This run uses the IHP SG13G2 PDK with a modified .lib file. The gates' delay, capacitance and power values were changed, so the results differ from those of the original IHP SG13G2. The other PDK files (.lef, .gds, wire RC) are unchanged.

<file path="src/rtl/uart_ctrl_pkg.sv">
// Shared definitions for the UART transmit arbiter.
//   BYTE_W          : width of one transmitted byte
//   DEF_*           : default arbiter parameters
//   state_t         : arbiter FSM state encoding
package uart_ctrl_pkg;

   localparam int BYTE_W         = 8;
   localparam int DEF_N_REQ      = 4;
   localparam int DEF_TIMEOUT    = 16;
   localparam int DEF_GAP_CYCLES = 0;

   typedef enum logic [1:0] {
      ST_IDLE      = 2'd0,
      ST_WAIT_ACT  = 2'd1,
      ST_WAIT_DONE = 2'd2,
      ST_GAP       = 2'd3
   } state_t;

endpackage

</file>
<file path="src/rtl/rr_arbiter.sv">
// Combinational round-robin picker.
//   req        : request vector
//   ptr        : index of the last granted requester
//   gnt_onehot : one-hot winner
//   gnt_idx    : index of the winner
//   gnt_valid  : at least one request present
// The scan starts at (ptr+1) mod N_REQ and wraps, so the last winner has
// the lowest priority on the next pick.
module rr_arbiter #(
   parameter  int N_REQ = 4,
   localparam int IW    = $clog2(N_REQ)
) (
   input  logic [N_REQ-1:0] req,
   input  logic [IW-1:0]    ptr,
   output logic [N_REQ-1:0] gnt_onehot,
   output logic [IW-1:0]    gnt_idx,
   output logic             gnt_valid
);

   int          start_idx;
   logic [IW-1:0] idx;

   always_comb begin
      gnt_onehot = '0;
      gnt_idx    = '0;
      gnt_valid  = 1'b0;
      idx        = '0;
      start_idx  = (int'(ptr) >= N_REQ - 1) ? 0 : int'(ptr) + 1;
      for (int i = 0; i < N_REQ; i++) begin
         idx = IW'((start_idx + i) % N_REQ);
         if (!gnt_valid && req[idx]) begin
            gnt_valid       = 1'b1;
            gnt_idx         = idx;
            gnt_onehot[idx] = 1'b1;
         end
      end
   end

endmodule

</file>
<file path="src/rtl/uart_tx_arbiter.sv">
// Round-robin arbiter feeding one UART transmitter from N_REQ byte sources.
//   clk, reset   : clock, asynchronous active-high reset
//   req          : per-requester level request, held until ack
//   req_data     : byte of requester i at [8i+7:8i]
//   ack          : one-cycle pulse, byte of requester i latched
//   tx_data_out  : byte presented to the transmitter
//   tx_start     : one-cycle start pulse to the transmitter
//   tx_active    : transmitter busy flag for the whole frame
//   grant_id     : index of the current/last granted requester
//   busy         : high whenever the FSM is not idle
//   done         : one-cycle pulse at frame completion
//   timeout_err  : one-cycle pulse when tx_active never rose in time
module uart_tx_arbiter
   import uart_ctrl_pkg::*;
#(
   parameter  int N_REQ      = DEF_N_REQ,
   parameter  int TIMEOUT    = DEF_TIMEOUT,
   parameter  int GAP_CYCLES = DEF_GAP_CYCLES,
   localparam int IW         = $clog2(N_REQ)
) (
   input  logic                    clk,
   input  logic                    reset,
   input  logic [N_REQ-1:0]        req,
   input  logic [BYTE_W*N_REQ-1:0] req_data,
   output logic [N_REQ-1:0]        ack,
   output logic [BYTE_W-1:0]       tx_data_out,
   output logic                    tx_start,
   input  logic                    tx_active,
   output logic [IW-1:0]           grant_id,
   output logic                    busy,
   output logic                    done,
   output logic                    timeout_err
);

   localparam int MAXC = (TIMEOUT > GAP_CYCLES) ? TIMEOUT : GAP_CYCLES;
   localparam int CW   = $clog2(MAXC + 1);

   state_t           state;
   logic [CW-1:0]    cnt;
   logic [N_REQ-1:0] win_onehot;
   logic [IW-1:0]    win_idx;
   logic             win_valid;
   logic [BYTE_W-1:0] data_arr [N_REQ];

   for (genvar g = 0; g < N_REQ; g++) begin : g_unpack
      assign data_arr[g] = req_data[g*BYTE_W +: BYTE_W];
   end

   // grant_id doubles as the round-robin pointer; a timed-out frame has
   // already moved it, so a dead requester cannot starve the others.
   rr_arbiter #(.N_REQ(N_REQ)) u_rr (
      .req        (req),
      .ptr        (grant_id),
      .gnt_onehot (win_onehot),
      .gnt_idx    (win_idx),
      .gnt_valid  (win_valid)
   );

   assign busy = (state != ST_IDLE);

   always_ff @(posedge clk or posedge reset) begin
      if (reset) begin
         state       <= ST_IDLE;
         cnt         <= '0;
         ack         <= '0;
         tx_start    <= 1'b0;
         tx_data_out <= '0;
         grant_id    <= IW'(N_REQ - 1);
         done        <= 1'b0;
         timeout_err <= 1'b0;
      end else begin
         ack         <= '0;
         tx_start    <= 1'b0;
         done        <= 1'b0;
         timeout_err <= 1'b0;
         case (state)
            ST_IDLE: begin
               if (win_valid) begin
                  tx_data_out <= data_arr[win_idx];
                  grant_id    <= win_idx;
                  ack         <= win_onehot;
                  tx_start    <= 1'b1;
                  cnt         <= '0;
                  state       <= ST_WAIT_ACT;
               end
            end
            ST_WAIT_ACT: begin
               if (tx_active) begin
                  cnt   <= '0;
                  state <= ST_WAIT_DONE;
               end else if (cnt == CW'(TIMEOUT - 1)) begin
                  timeout_err <= 1'b1;
                  cnt         <= '0;
                  state       <= (GAP_CYCLES > 0) ? ST_GAP : ST_IDLE;
               end else begin
                  cnt <= cnt + 1'b1;
               end
            end
            ST_WAIT_DONE: begin
               if (!tx_active) begin
                  done  <= 1'b1;
                  cnt   <= '0;
                  state <= (GAP_CYCLES > 0) ? ST_GAP : ST_IDLE;
               end
            end
            ST_GAP: begin
               // the cycle carrying done counts as the first gap cycle
               if (cnt == CW'(GAP_CYCLES - 1)) begin
                  cnt   <= '0;
                  state <= ST_IDLE;
               end else begin
                  cnt <= cnt + 1'b1;
               end
            end
            default: begin
               cnt   <= '0;
               state <= ST_IDLE;
            end
         endcase
      end
   end

endmodule

</file>
<file path="config.mk">
export PLATFORM = ihp-sg13g2
export DESIGN_NAME = uart_tx_arbiter
export DESIGN_NICKNAME = d
export VERILOG_FILES = /design/src/rtl/uart_ctrl_pkg.sv /design/src/rtl/rr_arbiter.sv /design/src/rtl/uart_tx_arbiter.sv
export SDC_FILE = /design/constraint.sdc
export NUM_CORES = 1
export LEC_CHECK = 0
export ABC_AREA = 1
export BUFFER_PORTS_ARGS = -buffer_cell sg13g2_buf_4
export CAP_MARGIN = 0
export CORE_MARGIN = 24
export CORE_UTILIZATION = 45
export CTS_BUF_LIST = sg13g2_buf_2
export DETAILED_ROUTE_END_ITERATION = 7
export LIB_FILES = /design/modified/sg13g2_stdcell_typ_1p20V_25C.lib
export PLACE_DENSITY = 0.72
export SLEW_MARGIN = 20
export SYNTH_ARGS = -nofsm -noshare
export SYNTH_HDL_FRONTEND = slang
export SYNTH_SLANG_ARGS = --single-unit
</file>
<file path="constraint.sdc">
create_clock -name clk -period 3.2 [get_ports clk]
set_clock_uncertainty 0.1 [all_clocks]
set_input_delay 0.96 -clock clk [delete_from_list [all_inputs] [get_ports clk]]
set_output_delay 0.96 -clock clk [all_outputs]
set_load 0.005 [all_outputs]
</file>
<file path="ihp-sg13g2_excerpts/config.mk">
# Some lines of ihp-sg13g2/config.mk
# The design's config.mk overrides what is set with ?=.
export DONT_USE_CELLS += \
sg13g2_lgcp_1 \
sg13g2_sighold \
sg13g2_slgcp_1 \
sg13g2_dfrbp_2
export IO_PLACER_V ?= Metal2
export IO_PLACER_H ?= Metal3
export CORE_MARGIN ?= 17.5
export PLACE_DENSITY ?= 0.65
export MIN_ROUTING_LAYER    ?= Metal2
export MAX_ROUTING_LAYER    ?= Metal5
</file>
<file path="ihp-sg13g2_excerpts/tech.lef">
# Some lines of ihp-sg13g2/lef/sg13g2_tech.lef
LAYER Metal1
  TYPE ROUTING ;
  DIRECTION HORIZONTAL ;
  PITCH 0.42 ;
  WIDTH 0.16 ;
END Metal1
LAYER Metal2
  TYPE ROUTING ;
  DIRECTION VERTICAL ;
  PITCH 0.48 ;
  WIDTH 0.20 ;
END Metal2
LAYER Metal3
  TYPE ROUTING ;
  DIRECTION HORIZONTAL ;
  PITCH 0.42 ;
  WIDTH 0.20 ;
END Metal3
LAYER Metal4
  TYPE ROUTING ;
  DIRECTION VERTICAL ;
  PITCH 0.48 ;
  WIDTH 0.20 ;
END Metal4
LAYER Metal5
  TYPE ROUTING ;
  DIRECTION HORIZONTAL ;
  PITCH 0.42 ;
  WIDTH 0.20 ;
END Metal5
# Some lines of ihp-sg13g2/lef/sg13g2_stdcell.lef
SITE CoreSite
  CLASS CORE ;
  SIZE 0.48 BY 3.78 ;
END CoreSite
</file>
<file path="ihp-sg13g2_excerpts/setRC.tcl">
# Some lines of ihp-sg13g2/setRC.tcl
# Resistance in kohm and capacitance in pF, per um of wire. Final timing uses extracted values instead.
set_layer_rc -layer Metal2 -resistance 2.53519E-03 -capacitance 1.69121E-04
set_layer_rc -layer Metal3 -resistance 1.54329E-03 -capacitance 1.82832E-04
set_layer_rc -layer Metal4 -resistance 6.31424E-04 -capacitance 1.66454E-04
set_layer_rc -layer Metal5 -resistance 6.84051E-04 -capacitance 8.57431E-05
set_wire_rc -signal -resistance 2.07259E-03 -capacitance 1.73072E-04
set_wire_rc -clock -resistance 2.48603E-03 -capacitance 1.44812E-04
</file>
<file path="ihp-sg13g2_excerpts/modified/cells.lib">
/* modified .lib: these are not the original PDK's values */
/* Excerpt of the modified library that the flow read. Cells: for some kinds of gate, the type with
   the most total area after synthesis of the first run. It also covers part of the worst setup path
   after layout of the first run. Delay tables are given for some arcs of that path, cut to the rows
   and columns near its slews and loads. Further tables are examples, with their first few index
   points only. Other cells, attributes and tables are omitted. */
/* /design/modified/sg13g2_stdcell_typ_1p20V_25C.lib (modified) */
library (sg13g2_stdcell_typ_1p20V_25C) {
  delay_model : table_lookup;
  capacitive_load_unit (1,pf);
  leakage_power_unit : "1pW";
  time_unit : "1ns";
  voltage_unit : "1V";
  nom_voltage : 1.2;
  power_lut_template (POWER_7x7ds1) {
    variable_1 : input_transition_time;
    variable_2 : total_output_net_capacitance;
  }
  lu_table_template (TIMING_DELAY_7x7ds1) {
    variable_1 : input_net_transition;
    variable_2 : total_output_net_capacitance;
  }
  power_lut_template (passive_POWER_7x1ds1) {
    variable_1 : input_transition_time;
  }
  cell (sg13g2_a21oi_1) {
    area : 9.072;
    cell_leakage_power : 161.413;
    pin (Y) {
      direction : "output";
      function : "!((A1*A2)+B1)";
      timing () {
        related_pin : "A1";
        timing_sense : negative_unate;
        timing_type : combinational;
        cell_rise (TIMING_DELAY_7x7ds1) {
          index_1 ("0.0186, 0.0966, 0.174");
          index_2 ("0.001, 0.0234, 0.039");
          values ( \
            "0.082562, 0.314517, 0.472975", \
            "0.12786, 0.371645, 0.530849", \
            "0.152656, 0.419676, 0.580906" \
          );
        }
      }
    }
    pin (A1) {
      direction : "input";
      capacitance : 0.00286322;
    }
    pin (A2) {
      direction : "input";
      capacitance : 0.00289702;
    }
    pin (B1) {
      direction : "input";
      capacitance : 0.00273438;
    }
  }
  cell (sg13g2_and2_1) {
    area : 9.072;
    cell_leakage_power : 134.858;
    pin (X) {
      direction : "output";
      function : "(A*B)";
      timing () {
        related_pin : "A";
        timing_sense : positive_unate;
        timing_type : combinational;
        cell_rise (TIMING_DELAY_7x7ds1) {
          index_1 ("0.0186, 0.0966");
          index_2 ("0.001, 0.0234, 0.039");
          values ( \
            "0.0861867, 0.175607, 0.232421", \
            "0.128033, 0.218719, 0.275434" \
          );
        }
      }
    }
    pin (A) {
      direction : "input";
      capacitance : 0.00312735;
    }
    pin (B) {
      direction : "input";
      capacitance : 0.00311943;
    }
  }
  cell (sg13g2_buf_1) {
    area : 7.2576;
    pin (X) {
      direction : "output";
      function : "A";
      timing () {
        related_pin : "A";
        timing_sense : positive_unate;
        timing_type : combinational;
        cell_rise (TIMING_DELAY_7x7ds1) {
          index_1 ("0.0966, 0.174, 0.3294");
          index_2 ("0.0234, 0.039, 0.0648");
          values ( \
            "0.270103, 0.349104, 0.479089", \
            "0.30911, 0.387961, 0.518165", \
            "0.366894, 0.445597, 0.575213" \
          );
        }
      }
    }
    pin (A) {
      direction : "input";
      capacitance : 0.00215022;
    }
  }
  cell (sg13g2_buf_16) {
    area : 45.36;
    cell_leakage_power : 1870.28;
    pin (X) {
      direction : "output";
      function : "A";
    }
    pin (A) {
      direction : "input";
      capacitance : 0.0161974;
    }
  }
  cell (sg13g2_dfrbpq_1) {
    area : 48.9888;
    cell_leakage_power : 413.518;
    pin (Q) {
      direction : "output";
      function : "IQ";
    }
    pin (CLK) {
      direction : "input";
      capacitance : 0.00307434;
      internal_power () {
        rise_power (passive_POWER_7x1ds1) {
          index_1 ("0.0186, 0.0966");
          values ( \
            "0.00839557, 0.00810198" \
          );
        }
      }
    }
    pin (D) {
      direction : "input";
      capacitance : 0.00157578;
    }
    pin (RESET_B) {
      direction : "input";
      capacitance : 0.00564619;
    }
    ff (IQ,IQN) {
      clear : "RESET_B'";
      clocked_on : "CLK";
      next_state : "D";
    }
  }
  cell (sg13g2_dfrbpq_2) {
    area : 50.8032;
    pin (Q) {
      direction : "output";
      function : "IQ";
      timing () {
        related_pin : "CLK";
        timing_sense : non_unate;
        timing_type : rising_edge;
        cell_fall (TIMING_DELAY_7x7ds1) {
          index_1 ("0.0186, 0.0966, 0.174");
          index_2 ("0.001, 0.0468, 0.078");
          values ( \
            "0.290225, 0.398754, 0.459757", \
            "0.355609, 0.464013, 0.525082", \
            "0.399657, 0.508052, 0.569128" \
          );
        }
      }
    }
    pin (CLK) {
      direction : "input";
      capacitance : 0.00308476;
    }
    pin (D) {
      direction : "input";
      capacitance : 0.00157984;
    }
    pin (RESET_B) {
      direction : "input";
      capacitance : 0.0056951;
    }
    ff (IQ,IQN) {
      clear : "RESET_B'";
      clocked_on : "CLK";
      next_state : "D";
    }
  }
  cell (sg13g2_inv_1) {
    area : 5.4432;
    cell_leakage_power : 69.3035;
    pin (Y) {
      direction : "output";
      function : "!(A)";
      timing () {
        related_pin : "A";
        timing_sense : negative_unate;
        timing_type : combinational;
        cell_rise (TIMING_DELAY_7x7ds1) {
          index_1 ("0.0186, 0.0966, 0.174");
          index_2 ("0.001, 0.0234");
          values ( \
            "0.0316696, 0.130741", \
            "0.0613434, 0.196164", \
            "0.0761673, 0.247986" \
          );
        }
      }
    }
    pin (A) {
      direction : "input";
      capacitance : 0.00235131;
    }
  }
  cell (sg13g2_nand2_1) {
    area : 7.2576;
    cell_leakage_power : 80.4331;
    pin (Y) {
      direction : "output";
      function : "!(A*B)";
      timing () {
        related_pin : "B";
        timing_sense : negative_unate;
        timing_type : combinational;
        cell_rise (TIMING_DELAY_7x7ds1) {
          index_1 ("0.0186, 0.0966, 0.174");
          index_2 ("0.001, 0.0234");
          values ( \
            "0.0434257, 0.147989", \
            "0.085668, 0.218896", \
            "0.108138, 0.275684" \
          );
        }
      }
      internal_power () {
        related_pin : "B";
        rise_power (POWER_7x7ds1) {
          index_1 ("0.0186, 0.0966");
          index_2 ("0.001, 0.0234, 0.039");
          values ( \
            "0.00172634, 0.00185691, 0.00183506", \
            "0.00159133, 0.00173643, 0.00174103" \
          );
        }
      }
    }
    pin (A) {
      direction : "input";
      capacitance : 0.0026262;
    }
    pin (B) {
      direction : "input";
      capacitance : 0.00271009;
    }
  }
  cell (sg13g2_nor2_1) {
    area : 7.2576;
    cell_leakage_power : 113.605;
    pin (Y) {
      direction : "output";
      function : "!(A+B)";
      timing () {
        related_pin : "B";
        timing_sense : negative_unate;
        timing_type : combinational;
        cell_fall (TIMING_DELAY_7x7ds1) {
          index_1 ("0.0966, 0.174");
          index_2 ("0.001, 0.0234, 0.039");
          values ( \
            "0.061339, 0.170089, 0.223211", \
            "0.0774519, 0.218903, 0.281427" \
          );
        }
      }
      internal_power () {
        related_pin : "B";
        rise_power (POWER_7x7ds1) {
          index_1 ("0.0186, 0.0966, 0.174");
          index_2 ("0.001, 0.0234");
          values ( \
            "0.00264085, 0.00313479", \
            "0.00254223, 0.00283533", \
            "0.0027244, 0.00280918" \
          );
        }
      }
    }
    pin (A) {
      direction : "input";
      capacitance : 0.00301027;
    }
    pin (B) {
      direction : "input";
      capacitance : 0.00288987;
    }
  }
  cell (sg13g2_o21ai_1) {
    area : 9.072;
    cell_leakage_power : 125.374;
    pin (Y) {
      direction : "output";
      function : "!((A1+A2)*B1)";
      timing () {
        related_pin : "A1";
        timing_sense : negative_unate;
        timing_type : combinational;
        cell_rise (TIMING_DELAY_7x7ds1) {
          index_1 ("0.0186, 0.0966");
          index_2 ("0.001, 0.0234");
          values ( \
            "0.102936, 0.344386", \
            "0.146836, 0.394289" \
          );
        }
      }
    }
    pin (A1) {
      direction : "input";
      capacitance : 0.00350641;
    }
    pin (A2) {
      direction : "input";
      capacitance : 0.00347422;
    }
    pin (B1) {
      direction : "input";
      capacitance : 0.00333802;
    }
  }
  cell (sg13g2_xnor2_1) {
    area : 14.5152;
    cell_leakage_power : 286.307;
    pin (Y) {
      direction : "output";
      function : "!(A^B)";
      timing () {
        related_pin : "A";
        timing_sense : non_unate;
        timing_type : combinational;
        cell_rise (TIMING_DELAY_7x7ds1) {
          index_1 ("0.0186, 0.0966, 0.174");
          index_2 ("0.001, 0.0234, 0.039");
          values ( \
            "0.0946492, 0.324362, 0.480844", \
            "0.142572, 0.380334, 0.537449", \
            "0.172342, 0.428679, 0.587151" \
          );
        }
      }
    }
    pin (A) {
      direction : "input";
      capacitance : 0.00517205;
    }
    pin (B) {
      direction : "input";
      capacitance : 0.00468125;
    }
  }
}
</file>
Results with the modified .lib:
* Word-level counts from Yosys, hierarchy flattened *
Cells that the tools add are included.

storage, ports and cells
  register bits after elaboration = 24
  bits in latches = 0
  bits in writable memories = 0
  memory bits (read-only) = 0
  bits of input ports = 39
  output and inout port bits = 18
  logic and storage cells = 104
  memories = 0

operators by class
  add/subtract/negate cells = 5
  $mul = 0
  divide/modulo/power cells = 0
  $lt $le $gt $ge = 10
  equal/unequal tests = 9
  shift-type cells = 0
  mux-type cells = 53
  bitwise logic cells = 4
  reductions and logical operators = 15

operator list
  operator                                                                number
  5-bit two-way mux                                                       5
  4-bit two-way mux                                                       6
  2-bit two-way mux                                                       10
  5-bit case mux with 4 select lines                                      1
  1-bit two-way mux                                                       19
  8-bit binary-select mux with 2-bit select                               1
  8-bit two-way mux                                                       2
  2-bit by 3-bit < comparator with 1-bit output (second input constant)   4
  4-bit bitwise OR                                                        3
  1-bit binary-select mux with 2-bit select                               4
  1-bit demux with 2-bit select                                           4
  2-bit by 1-bit >= comparator with 1-bit output (second input constant)  4
  2-bit case mux with 4 select lines                                      1
  1-bit logical AND                                                       7
  5-bit by 1-bit adder with 5-bit output (second input constant)          1
  5-bit by 4-bit == test with 1-bit output (second input constant)        1
  5-bit == test (second input constant)                                   1
  2-bit by 1-bit adder with 2-bit output (second input constant)          2
  2-bit adder (second input constant)                                     2
  2-bit == test (second input constant)                                   2
  2-bit inequality test (second input constant)                           2
  2-bit AND reduction                                                     2
  4-bit AND reduction                                                     1
  3-bit >= comparator (second input constant)                             1
  8 further kinds                                                         10

* Longest topological paths before layout *
Gate-level depths: netlist of the first run.

  depth after elaboration = 18
  gate-level depth with buffers = 17
  mapped depth without buffers = 14

* Hierarchy *
Synthesis of the first run repeated with hierarchy kept, for this count alone.

unflattened totals
  cell total of the unflattened synthesis = 252
  area total of the unflattened synthesis = 3321.9 um^2

by module, submodules not included
  module           times used  cells each  area an instance (um^2)  seq. area each (um^2)
  uart_tx_arbiter  1           164         2481.8                   1175.7
  rr_arbiter       1           88          840.1                    0.0

* Least setup slack after synthesis of the first run *
Ideal clock, no wire load.

  kind = input to register
  start = input port req[3]
  end = register tx_data_out[1]
  library setup time = 0.222 ns
  arrival = 2.517 ns
  required time = 2.878 ns
  slack = 0.361 ns
  cell stages on the path = 12
  path buffers = 1
  path through = nor2_1 -> nor3_2 -> nor2_2 -> nand3_1 -> nand2_2 -> nand2_2 -> buf_8 -> nand2_2 -> nor2b_1 -> nor2b_1 -> nand2_1 -> nand2_2

between the ends
  cells in the longest elaborated chain, start to end = 16
  elaborated cells between the ends (all ways) = 27
  those cells by class = mux (19); bitwise (1); reduce/logical (7)

RTL lines
  what                                                    line                   source
  from (decl)                                             uart_tx_arbiter.sv:23  input logic [N_REQ-1:0] req,
  1-bit binary-select mux with 2-bit select               rr_arbiter.sv:31       if (!gnt_valid && req[idx]) begin
  1-bit two-way mux (not written as such)                 rr_arbiter.sv:31
  1-bit two-way mux                                       rr_arbiter.sv:31
  1-bit logical NOT                                       rr_arbiter.sv:31
  1-bit logical AND                                       rr_arbiter.sv:31
  1-bit two-way mux                                       rr_arbiter.sv:31
  1-bit logical NOT                                       rr_arbiter.sv:31
  1-bit logical AND                                       rr_arbiter.sv:31
  1-bit two-way mux                                       rr_arbiter.sv:31
  1-bit logical NOT                                       rr_arbiter.sv:31
  1-bit logical AND                                       rr_arbiter.sv:31
  2-bit two-way mux                                       rr_arbiter.sv:31
  2-bit inverter with 3-bit output (not written as such)  uart_tx_arbiter.sv:79  tx_data_out <= data_arr[win_idx];
  8-bit binary-select mux with 2-bit select               uart_tx_arbiter.sv:79
  8-bit two-way mux (not written as such) (2 in a row)    uart_tx_arbiter.sv:79
  to (signal assigned)                                    uart_tx_arbiter.sv:79
  to (decl)                                               uart_tx_arbiter.sv:26  output logic [BYTE_W-1:0] tx_data_out,

Parallel ways exist; a longest one is shown, timed or not. The select of a mux whose other input is x is not followed.
A chain may end at the register's enable or synchronous reset.

* Worst setup path in the final report of the first run *
  start = register grant_id[0]
  end = register tx_data_out[0]

between the ends
  cells in the longest elaborated chain, start to end = 18
  elaborated cells between the ends (all ways) = 33
  those cells by class = add/sub (4); order compare (1); mux (20); bitwise (1); reduce/logical (7)

RTL lines
  what                                                                                  line                   source
  from (decl)                                                                           uart_tx_arbiter.sv:29  output logic [IW-1:0] grant_id,
  from (signal assigned)                                                                uart_tx_arbiter.sv:68  grant_id <= IW'(N_REQ - 1);
  from (signal assigned)                                                                uart_tx_arbiter.sv:80  grant_id <= win_idx;
  2-bit by 1-bit adder with 2-bit output / 2-bit >= comparator (equally long branches)  rr_arbiter.sv:28       start_idx = (int'(ptr) >= N_REQ - 1) ? 0 : int'(ptr) + 1;
  2-bit two-way mux *                                                                   rr_arbiter.sv:28
  branches (longest 16 deep; another with 2-bit adder)                                  --

Mark *: on every way between the ends. The select of a mux whose other input is x is not followed.

* Use of the excerpt's cells after synthesis of the first run *
cells by type
  cell type                      number  area of all instances (um^2)
  dfrbpq_1                       24      1175.7
  nand2_1                        42      304.8
  nor2_1                         24      174.2
  buf_16                         2       90.7
  inv_1                          16      87.1
  a21oi_1                        9       81.6
  o21ai_1                        8       72.6
  xnor2_1                        1       14.5
  and2_1                         1       9.1
  buf_1                          1       7.3
  types not in the excerpt (17)  104     1143.0
  total                          232     3160.6

* Slew, load and delay along the final worst setup path of the first run *
With extracted wires. A load is pins plus wire; the timer also models wire resistance, so a delay can differ from the table's value at that load.

launch
  kind = register to register
  launch clock arrival = 0.3856 ns

arcs
  cell type  pins      edge in and out  wire delay to the input (ns)  slew at the input (ns)  fanout  load (pF)  arc delay (ns)
  dfrbpq_2   CLK to Q  rise to fall     0.0000                        0.1320                  4       0.0323     0.4493
  buf_1      A to X    fall to fall     0.0007                        0.1078                  4       0.0157     0.2273
  nand2_1    B to Y    fall to rise     0.0000                        0.1054                  2       0.0105     0.1466
  nor2_1     B to Y    rise to fall     0.0001                        0.1119                  1       0.0064     0.0922
  nor2_2     A to Y    fall to rise     0.0000                        0.1064                  3       0.0154     0.1602
  nand2_2    B to Y    rise to fall     0.0002                        0.1232                  3       0.0145     0.1589
  nor2_1     B to Y    fall to rise     0.0001                        0.1030                  2       0.0117     0.1834
  nand2_2    A to Y    rise to fall     0.0001                        0.1717                  2       0.0090     0.1398
  nand2_2    B to Y    fall to rise     0.0001                        0.1016                  5       0.0202     0.1405
  buf_1      A to X    rise to rise     0.0003                        0.1075                  6       0.0348     0.3330
  nand2_2    A to Y    rise to fall     0.0006                        0.2669                  1       0.0035     0.1298
  nor2b_2    B_N to Y  fall to fall     0.0000                        0.0986                  1       0.0059     0.1618
  nand2b_2   B to Y    fall to rise     0.0000                        0.0464                  1       0.0033     0.0500
  nand2_1    A to Y    rise to fall     0.0000                        0.0495                  1       0.0032     0.0805
  nor2b_1    A to Y    fall to rise     0.0000                        0.0600                  1       0.0025     0.0808

end of the path
  arrival = 2.9221 ns
  required time = 3.2794 ns
  slack = 0.3573 ns

Results with the modified .lib:
==> results.py, run 1 <==
metrics = {
    "status": {
        "status": "finished clean",
    },
    "placed_design": {
        "gp_congestion": 0.527,
        "io_buffers": 56,
        "dp_slack_ps": -19.9,
        "dp_hpwl_um": 5570,
    },
    "sta": {
        "tightest_slew_ps": 432,
        "relSlewSlack": 0.828,
        "layout_worst_path_cycle_share": 0.888,
        "setup_viol": 0,
        "holdWs_ps": 489,
        "fmax_mhz": 352,
        "setup_tns_ps": 0,
        "finalCriticalPeriod_ps": 2840,
        "slew_violations": 0,
        "drv_fanout": 0,
        "fin_ws_ps": 357,
        "rsz0062_at_grt": "no",
        "finalHoldViolations": 0,
    },
    "grt": {
        "grt.overflow.total": 0,
        "first_global_vias": 1737,
        "use_metal4": 0,
        "grt_max_degree": 9,
        "grt_first_pass_wirelength_um": 10500,
        "antenna_found_initial": 0,
        "grt.metal2_usage": 0.125,
        "grt-busiest-layer": "Metal2",
        "grt_util_metal3": 0.0882,
        "grtUsageTotal": 0.0524,
    },
    "detailed_routing": {
        "wl_metal4_um": 170,
        "ant_nets": 0,
        "drtPass1Iterations": 4,
        "vias_per_cell": 5.23,
        "drc": 0,
        "metal3_length_um": 2940,
        "drt_iter0_markers": 122,
        "totalWireLength_um": 6460,
        "wl_per_cell_um": 20.8,
        "vias": 1622,
        "wl_metal2_um": 3350,
    },
    "critical_path": {
        "cp-end-kind": "flop",
        "reg2reg_to": "tx_data_out[0]$_DFFE_PP0P_",
        "crit_required_ps": 3280,
        "crit_path_start": "grant_id[0]$_DFFE_PP1P_",
        "reg2reg_slack_ps": 360,
        "cp.arrival_ps": 2920,
        "crit_fanout": 6,
        "rr_worst_depth": 14,
        "critPathKind": "reg -> reg",
        "worstReg2RegStart": "grant_id[0]$_DFFE_PP1P_",
        "crit_end": "tx_data_out[0]$_DFFE_PP0P_",
        "startpoint_type": "flop",
    },
    "clock_tree": {
        "cts_buffer_depth": 2,
        "htreeDepth": 2,
        "insertion_delay_ps": 390,
        "cts_sinks": 24,
        "cts_root_buf": "buf_2",
        "clk_pin_slew_ps": 130,
        "cts_tree": "built",
        "cts_buffers": 5,
    },
    "synthesis": {
        "synth_area_leaders": "dfrbpq_1 37%, nand2_1 9.6%, nand2_2 9.3%",
        "yosysWarningCount": 1,
        "synth.most_common_cell": "nand2_1",
        "ys_ff_latch": 24,
        "synth-seq-area-share": 0.372,
        "netlist_instances": 232,
        "synth_top_cell_area_share": 0.372,
        "synth_top_area_cell": "dfrbpq_1",
        "synth_cell_types": 27,
        "synth_ff_type": "dfrbpq_1",
        "syn_nets": 271,
        "syn-cell-area_um2": 3160,
        "syn-mean-instance-area_um2": 13.6,
        "netlist_top_cells_count": "42 x nand2_1, 27 x nand2_2, 24 x dfrbpq_1, 24 x nor2_1",
    },
    "floorplan": {
        "core_um2": 6630,
        "die_w_um": 132,
        "dieArea_um2": 17400,
        "io_pins": 57,
        "die_h_um": 132,
        "rows": 21,
        "tap_cells": 0,
        "start_util": 0.477,
    },
    "power": {
        "powerDensity_nw_per_um2": 388,
        "power_leakage_nw": 195,
        "peakVddDrop_uv": 7200,
    },
    "layout": {
        "area_delta_synth_final_pct": 27.9,
        "antenna_cells": 0,
        "layout-drive-gt1-share": 0.365,
        "utilization": 0.610,
        "nNetsFinal": 351,
    },
    "hold_path": {
        "hold_depth": 2,
        "min_path_type": "reg -> reg",
    },
    "run": {
        "drv_cap": 0,
    },
}
power by group:
part           total [mW]  internal, mW  switching (mW)
registers           0.475         0.429          0.0457
clock network      0.0905        0.0297          0.0606
logic                1.00         0.484           0.517
stage by stage:
| step | cell area [µm²] | cells | power [mW] |
|---|---|---|---|
| 2_1_floorplan | 3160 | 232 | 1.22 |
| 3_3_place_gp | 3990 | 304 | 1.48 |
| 3_5_place_dp | 3990 | 304 | 1.49 |
| 4_1_cts | 4030 | 309 | 1.58 |
| 5_1_grt | 4040 | 310 | 1.72 |
| 6_report | 4040 | 310 | 1.57 |
layout by cell type (no fill, tap or decap), types with 3 or more instances in the layout:
master,n
nor2b_2,3
buf_1,20
inv_1,16
o21ai_1,8
buf_2,8
nand2b_1,3
nand3_1,15
nand2_1,42
dfrbpq_1,23
nand3b_1,6
buf_4,56
nor2_1,24
nand2_2,27
nor2b_1,16
nand2b_2,3
a21oi_1,9
nor2_2,10
nor3_1,8
worst min-delay path by stage:
| stage | start | end | slack [ps] |
|---|---|---|---|
| final | tx_data_out[6]$_DFFE_PP0P_ | tx_data_out[6]$_DFFE_PP0P_ | 490 |
| after global routing | tx_data_out[1]$_DFFE_PP0P_ | tx_data_out[1]$_DFFE_PP0P_ | 540 |
| after CTS | state[0]$_DFFE_PP0P_ | done$_DFF_PP0_ | 490 |
| after detailed placement | state[0]$_DFFE_PP0P_ | done$_DFF_PP0_ | 420 |
| after global placement | state[0]$_DFFE_PP0P_ | done$_DFF_PP0_ | 420 |
| after floorplan | state[0]$_DFFE_PP0P_ | done$_DFF_PP0_ | 380 |
critical path, stage by stage, from the launching register on:
cell and delay (ps):
dfrbpq_2 450, buf_1 230, nand2_1 150, nor2_1 90, nor2_2 160, nand2_2 160, nor2_1 180, nand2_2 140
nand2_2 140, buf_1 330, nand2_2 130, nor2b_2 160, nand2b_2 50, nand2_1 80, nor2b_1 80
repair_timing:
item | CTS | global route
endpoints found under the setup margin | 0 | 8
setup buffers | 0 | 1
hold buffers | 0 | 0
resized for setup | 0 | 1
endpoints found under the hold margin | 0 | 0
layer usage:
| metal | part of all wire | up-vias |
|---|---|---|
| Metal1 | - | 914 |
| Metal2 | 0.52 | 680 |
| Metal3 | 0.45 | 28 |
| Metal4 | 0.026 | 0 |
| Metal5 | 0 | - |
sequential cells by signal, indices dropped and copies added (netlist names):
name / count
timeout_err: 1
state: 2
tx_start: 1
ack: 4
done: 1
grant_id: 2
tx_data_out: 8
cnt: 5
layout make-up:
cell class	count	area, µm²
fillers	386	2590
multi-input cells	182	1680
flip-flops and latches	24	1180
repair buffers	80	1010
inverters	19	134
clock buffers	5	45.4
logic make-up (layout without fill, tap and decap cells):
family / count (synthesis) / in the layout / synth area share
flops: 24 / 24 / 0.372
compound gates: 20 / 20 / 0.0614
simple gates: 161 / 161 / 0.464
buf+inv: 26 / 104 / 0.0976
xor+xnor: 1 / 1 / 0.00459
No activity file was read; power rests on OpenSTA's default activity.
==> inputs of run 2 (changes only) <==
Settings changed: SETUP_SLACK_MARGIN set to 0.5, SYNTH_HIERARCHICAL set to 1.
Clock period 3.2 ns to 3.7 ns, I/O delays scaled along.
Results with the modified .lib:
==> results.py, run 2 <==
metrics = {
    "critical_path": {
        "cp-end-kind": "flop",
        "crit_required_ps": 3770,
        "critPathKind": "in -> reg",
        "crit_fanout": 8,
        "reg2reg_slack_ps": 710,
        "reg2reg_to": "tx_data_out[2]$_DFFE_PP0P_",
        "cp.arrival_ps": 3170,
        "startpoint_type": "input pin",
        "crit_path_start": "req[2]",
        "rr_worst_depth": 15,
        "worstReg2RegStart": "grant_id[0]$_DFFE_PP1P_",
    },
    "grt": {
        "grt_max_degree": 9,
        "first_global_vias": 1732,
        "grt_first_pass_wirelength_um": 11000,
        "grtUsageTotal": 0.0547,
        "grt.overflow.total": 0,
        "antenna_found_initial": 0,
    },
    "placed_design": {
        "gp_congestion": 0.505,
        "dp.cells": 321,
        "dp_hpwl_um": 6010,
        "io_buffers": 56,
    },
    "detailed_routing": {
        "wl_metal4_um": 131,
        "drc": 0,
        "metal3_length_um": 2450,
        "totalWireLength_um": 6920,
        "top_layer": "Metal4",
        "ant_nets": 0,
        "wl_per_cell_um": 21.1,
        "drtPass1Iterations": 4,
        "vias_per_cell": 5.25,
        "vias": 1717,
        "drt_iter0_markers": 110,
        "wl_metal2_um": 4340,
    },
    "synthesis": {
        "synth_area_leaders": "dfrbpq_1 35%, nor2_1 8.3%, nand2_1 5.9%",
        "synth_ff_type": "dfrbpq_1",
        "synth_top_cell_area_share": 0.354,
        "ys_ff_latch": 24,
        "synth_cell_types": 29,
        "synth-seq-area-share": 0.354,
        "synth.most_common_cell": "nor2_1",
        "syn_nets": 291,
        "yosysWarningCount": 4,
        "netlist_top_cells_count": "38 x nor2_1, 28 x inv_1, 27 x nand2_1",
        "syn-mean-instance-area_um2": 13.2,
        "synth_top_area_cell": "dfrbpq_1",
        "syn-cell-area_um2": 3320,
        "netlist_instances": 252,
    },
    "sta": {
        "rsz0062_at_grt": "yes",
        "layout_worst_path_cycle_share": 0.840,
        "drv_fanout": 0,
        "tightest_slew_ps": 493,
        "fmax_mhz": 322,
        "setup_tns_ps": 0,
        "finalCriticalPeriod_ps": 3110,
        "relSlewSlack": 0.803,
        "setup_viol": 0,
        "holdWs_ps": 449,
        "slew_violations": 0,
        "finalHoldViolations": 0,
    },
    "hold_path": {
        "hp-start": "tx_data_out[0]$_DFFE_PP0P_",
        "min_to": "tx_data_out[0]$_DFFE_PP0P_",
        "hold_depth": 1,
        "min_path_type": "reg -> reg",
    },
    "layout": {
        "final_cell_mix": "56 x buf_4, 34 x nor2_1, 26 x inv_1",
        "nNetsFinal": 368,
        "utilization": 0.598,
        "layoutNonFillerInstCount": 327,
        "layout-drive-gt1-share": 0.404,
        "largest_reg_flops": 8,
        "top_regs": "tx_data_out (8), cnt (5), ack (4)",
        "layout_commonest_cell": "buf_4",
        "area_delta_synth_final_pct": 28.5,
        "regMostFlops": "tx_data_out",
        "antenna_cells": 0,
    },
    "power": {
        "p_total_mw": 1.43,
        "power_leakage_nw": 222,
        "powerDensity_nw_per_um2": 335,
        "peakVddDrop_uv": 3980,
    },
    "run": {
        "drv_cap": 0,
    },
    "clock_tree": {
        "cts_tree": "built",
        "htreeDepth": 2,
        "cts_buffer_depth": 2,
        "cts_sinks": 24,
        "clk_pin_slew_ps": 140,
        "insertion_delay_ps": 400,
        "cts_buffers": 5,
        "cts_root_buf": "buf_2",
        "cts_hold_buf": 0,
    },
    "floorplan": {
        "core_um2": 7150,
        "io_pins": 57,
        "die_w_um": 134,
        "tap_cells": 0,
        "start_util": 0.465,
        "die_h_um": 134,
        "dieArea_um2": 17900,
        "rows": 22,
    },
    "status": {
        "status": "finished clean",
    },
}
## run 2: cell types whose count changed after synthesis, sizes merged, moves of 6 or more
| cell | change |
|---|---|
| nor2 | +22 |
| nand3b | -6 |
| nand2 | -27 |
| nand3 | -13 |
| a22oi | +7 |
| a21oi | +10 |
| nor2b | -10 |
| inv | +20 |
| o21ai | +8 |
| nor3 | +6 |
## run 2: cells by family (layout without fill, tap and decap cells)
| logic type | Yosys count | after routing | share of synthesized area |
|---|---|---|---|
| and+or+nand+nor | 136 | 136 | 0.373 |
| buffers and inverters | 47 | 122 | 0.140 |
| AOI/OAI and AO/OA | 43 | 43 | 0.123 |
| DFF | 24 | 24 | 0.354 |
| xor gates and xnor gates | 1 | 1 | 0.00437 |
| muxes | 1 | 1 | 0.00546 |
## run 2: what timing repair did
action                     CTS  global route
setup endpoints to repair    7             9
gates resized for setup      4            21
setup buffers                1             0
pin swaps                    1             3
cloned                       0             0
## run 2: routing by layer
layer / global-route usage / vias up
Metal2: 0.158 / 725
Metal5: 0 / -
Metal1: - / 962
Metal4: 0 / 0
Metal3: 0.0714 / 30
## run 2: cell type report
type	count	area, µm²
inverters	39	269
clock buffers	5	45.4
fillers	407	2880
multi-input cells	181	1700
repair buffers	78	1080
flip-flops and latches	24	1180
## run 2: stage by stage
stage,setup slack [ps],instance area (µm²)
5_1_grt,480,4270
3_3_place_gp,57.9,4080
2_1_floorplan,539,3320
6_report,593,4270
4_1_cts,486,4160
3_5_place_dp,-25.5,4080
## run 2: worst max-delay path by stage
stage                                       to  cells after the start  slack, ps
global placement    tx_data_out[1]$_DFFE_PP0P_                     14         60
finish              tx_data_out[2]$_DFFE_PP0P_                     14        590
global route        tx_data_out[4]$_DFFE_PP0P_                     14        480
CTS                 tx_data_out[2]$_DFFE_PP0P_                     14        490
floorplan           tx_data_out[1]$_DFFE_PP0P_                     14        540
detailed placement  tx_data_out[1]$_DFFE_PP0P_                     14        -30
## run 2: critical path: stages
cell and delay (ps):
buf_4 110, nand2_1 120, nor2_2 90, nor2_2 140
nand2_2 180, buf_2 220, nor2_1 210, nand2_2 140
nand2_2 120, inv_4 100, buf_8 180, a21oi_1 140
a22oi_1 160, a21oi_1 160
## run 2: where the power goes
part | total (mW) | internal, mW | switching (mW)
Clock | 0.0778 | 0.0256 | 0.0520
Sequential | 0.408 | 0.371 | 0.0378
Combinational | 0.945 | 0.460 | 0.485
==> inputs of run 3 (changes only) <==
Settings changed: ABC_AREA 1 to 0, PLACE_DENSITY 0.72 to 0.78.
Clock period 3.7 ns to 2.8 ns, I/O delays scaled along.
Results with the modified .lib:
==> results.py, run 3 <==
metrics = {
    "floorplan": {
        "start_util": 0.480,
        "io_pins": 57,
        "die_w_um": 124,
        "dieArea_um2": 15400,
        "rows": 19,
        "tap_cells": 0,
        "die_h_um": 124,
        "core_um2": 5450,
    },
    "synthesis": {
        "netlist_instances": 138,
        "synth_cell_types": 32,
        "synth_ff_type": "dfrbpq_1",
        "netlist_top_cells_count": "24 x dfrbpq_1, 13 x inv_1, 13 x o21ai_1",
        "syn_nets": 177,
        "syn-cell-area_um2": 2610,
        "ys_ff_latch": 24,
        "synth_area_leaders": "dfrbpq_1 45%, mux4_1 12%, mux2_1 6.3%",
        "synth.most_common_cell": "dfrbpq_1",
        "yosysWarningCount": 4,
        "synth-seq-area-share": 0.450,
        "syn-mean-instance-area_um2": 18.9,
        "synth_top_area_cell": "dfrbpq_1",
        "synth_top_cell_area_share": 0.450,
    },
    "clock_tree": {
        "insertion_delay_ps": 380,
        "cts_buffers": 5,
        "cts_tree": "built",
        "clk_pin_slew_ps": 110,
        "htreeDepth": 2,
        "cts_buffer_depth": 2,
        "cts_sinks": 24,
        "cts_root_buf": "buf_2",
    },
    "power": {
        "power_leakage_nw": 167,
        "seq_power_share": 0.428,
        "p_total_mw": 1.23,
        "p_switching_uw": 362,
        "peakVddDrop_uv": 2540,
        "intPower_uw": 872,
        "sw_frac_of_total": 0.293,
        "powerDensity_nw_per_um2": 353,
        "comb_power_share": 0.491,
        "power_frac_clock": 0.081,
    },
    "placed_design": {
        "placed_cell_area_um2": 3410,
        "dp.cells": 198,
        "gp_congestion": 0.609,
        "dp_slack_ps": 178,
        "io_buffers": 56,
        "dp_hpwl_um": 4760,
    },
    "detailed_routing": {
        "vias": 1168,
        "wl_per_cell_um": 27.0,
        "wl_metal2_um": 2780,
        "drtPass1Iterations": 4,
        "ant_nets": 0,
        "wl_metal4_um": 117,
        "totalWireLength_um": 5520,
        "vias_per_cell": 5.73,
        "drc": 0,
        "metal3_length_um": 2620,
        "drt_iter0_markers": 78,
    },
    "layout": {
        "nNetsFinal": 245,
        "layoutNonFillerInstCount": 204,
        "final_cell_mix": "56 x buf_4, 22 x dfrbpq_1, 13 x o21ai_1",
        "area_delta_synth_final_pct": 33.7,
        "top_regs": "tx_data_out (8), cnt (5), ack (4)",
        "largest_reg_flops": 8,
        "regMostFlops": "tx_data_out",
        "layout-drive-gt1-share": 0.392,
        "final_cell_area_um2": 3490,
        "layout_commonest_cell": "buf_4",
        "utilization": 0.642,
        "antenna_cells": 0,
    },
    "sta": {
        "slew_violations": 0,
        "fmax_mhz": 456,
        "drv_fanout": 0,
        "finalCriticalPeriod_ps": 2190,
        "setup_viol": 0,
        "holdWs_ps": 426,
        "tightest_slew_ps": 349,
        "setup_tns_ps": 0,
        "rsz0062_at_grt": "no",
        "relSlewSlack": 0.861,
        "finalHoldViolations": 0,
        "fin_ws_ps": 605,
        "layout_worst_path_cycle_share": 0.784,
    },
    "critical_path": {
        "critPathKind": "in -> reg",
        "cp.arrival_ps": 2300,
        "cp-end-kind": "flop",
        "startpoint_type": "input pin",
        "crit_fanout": 8,
        "crit_required_ps": 2900,
    },
    "grt": {
        "grt.overflow.total": 0,
        "grtUsageTotal": 0.0498,
        "antenna_found_initial": 0,
        "use_metal4": 0.000894,
        "grt_max_degree": 9,
        "grt_util_metal3": 0.0796,
        "first_global_vias": 1215,
        "grt-busiest-layer": "Metal2",
        "grt_first_pass_wirelength_um": 8490,
        "grt.metal2_usage": 0.124,
    },
    "status": {
        "status": "finished clean",
    },
    "run": {
        "drv_cap": 0,
    },
    "hold_path": {
        "min_path_type": "reg -> reg",
    },
}
run 3: changes by cell type in the layout (fill, tap and decap cells not counted), sizes merged, moves of 5 or more:
cell	delta
buf	-11
nor3	-13
nand2	-36
a22oi	-6
mux2	+9
nor2	-46
a21oi	-9
and2	+5
mux4	+8
nor2b	-6
inv	-25
run 3: worst paths after layout:
kind | from | to | slack (ps) | depth (start not counted)
max | req[1] | tx_data_out[1]$_DFFE_PP0P_ | 610 | 7
min | tx_data_out[4]$_DFFE_PP0P_ | tx_data_out[4]$_DFFE_PP0P_ | 430 | 1
min in group asynchronous | reset | state[0]$_DFFE_PP0P_ | 1000 | 2
max in group asynchronous | reset | tx_data_out[4]$_DFFE_PP0P_ | 1060 | 3
min reg2reg | tx_data_out[4]$_DFFE_PP0P_ | tx_data_out[4]$_DFFE_PP0P_ | 430 | 1
max reg2reg | grant_id[1]$_DFFE_PP1P_ | tx_data_out[1]$_DFFE_PP0P_ | 680 | 8
run 3: logic make-up (layout without fill, tap and decap cells):
group | Yosys count | in the layout | synth area share
AND/OR/NAND/NOR | 46 | 46 | 0.160
AO/OA/AOI/OAI | 29 | 29 | 0.111
flip-flops | 24 | 24 | 0.450
buffers and inverters | 20 | 86 | 0.0868
multiplexers | 18 | 18 | 0.187
XOR/XNOR | 1 | 1 | 0.00556
run 3: area by class of cell:
cell class | instances | area, µm²
fill | 258 | 1950
multi-input combinational | 94 | 1220
sequential | 24 | 1180
timing repair buffer | 67 | 962
inverter | 14 | 90.7
clock buffer | 5 | 45.4
run 3: critical path, cell delays in order:
cell	delay, ps
buf_4	160
or2_1	160
a22oi_1	120
o21ai_1	310
buf_8	330
mux4_1	270
mux2_1	110
run 3: layer usage:
metal	vias to the layer above	part of all wire
Metal3	27	0.47
Metal5	-	0
Metal2	500	0.50
Metal1	641	-
Metal4	0	0.021
run 3: what timing repair did:
| action | CTS | global route |
|---|---|---|
| hold endpoints to repair | 0 | 0 |
| resized for setup | 2 | 5 |
| pin swaps | 0 | 2 |
| setup endpoints to repair | 1 | 11 |
| gates cloned | 0 | 0 |
| setup buffers | 0 | 1 |
| hold buffers | 0 | 0 |
run 3: power by group through the flow:
stage	Clock [mW]	Combinational [mW]	Sequential, mW
5_1_grt	0.117	0.659	0.541
4_1_cts	0.103	0.610	0.528
6_report	0.0999	0.606	0.528
2_1_floorplan	0	0.425	0.527
3_5_place_dp	0	0.599	0.535
3_3_place_gp	0	0.579	0.535
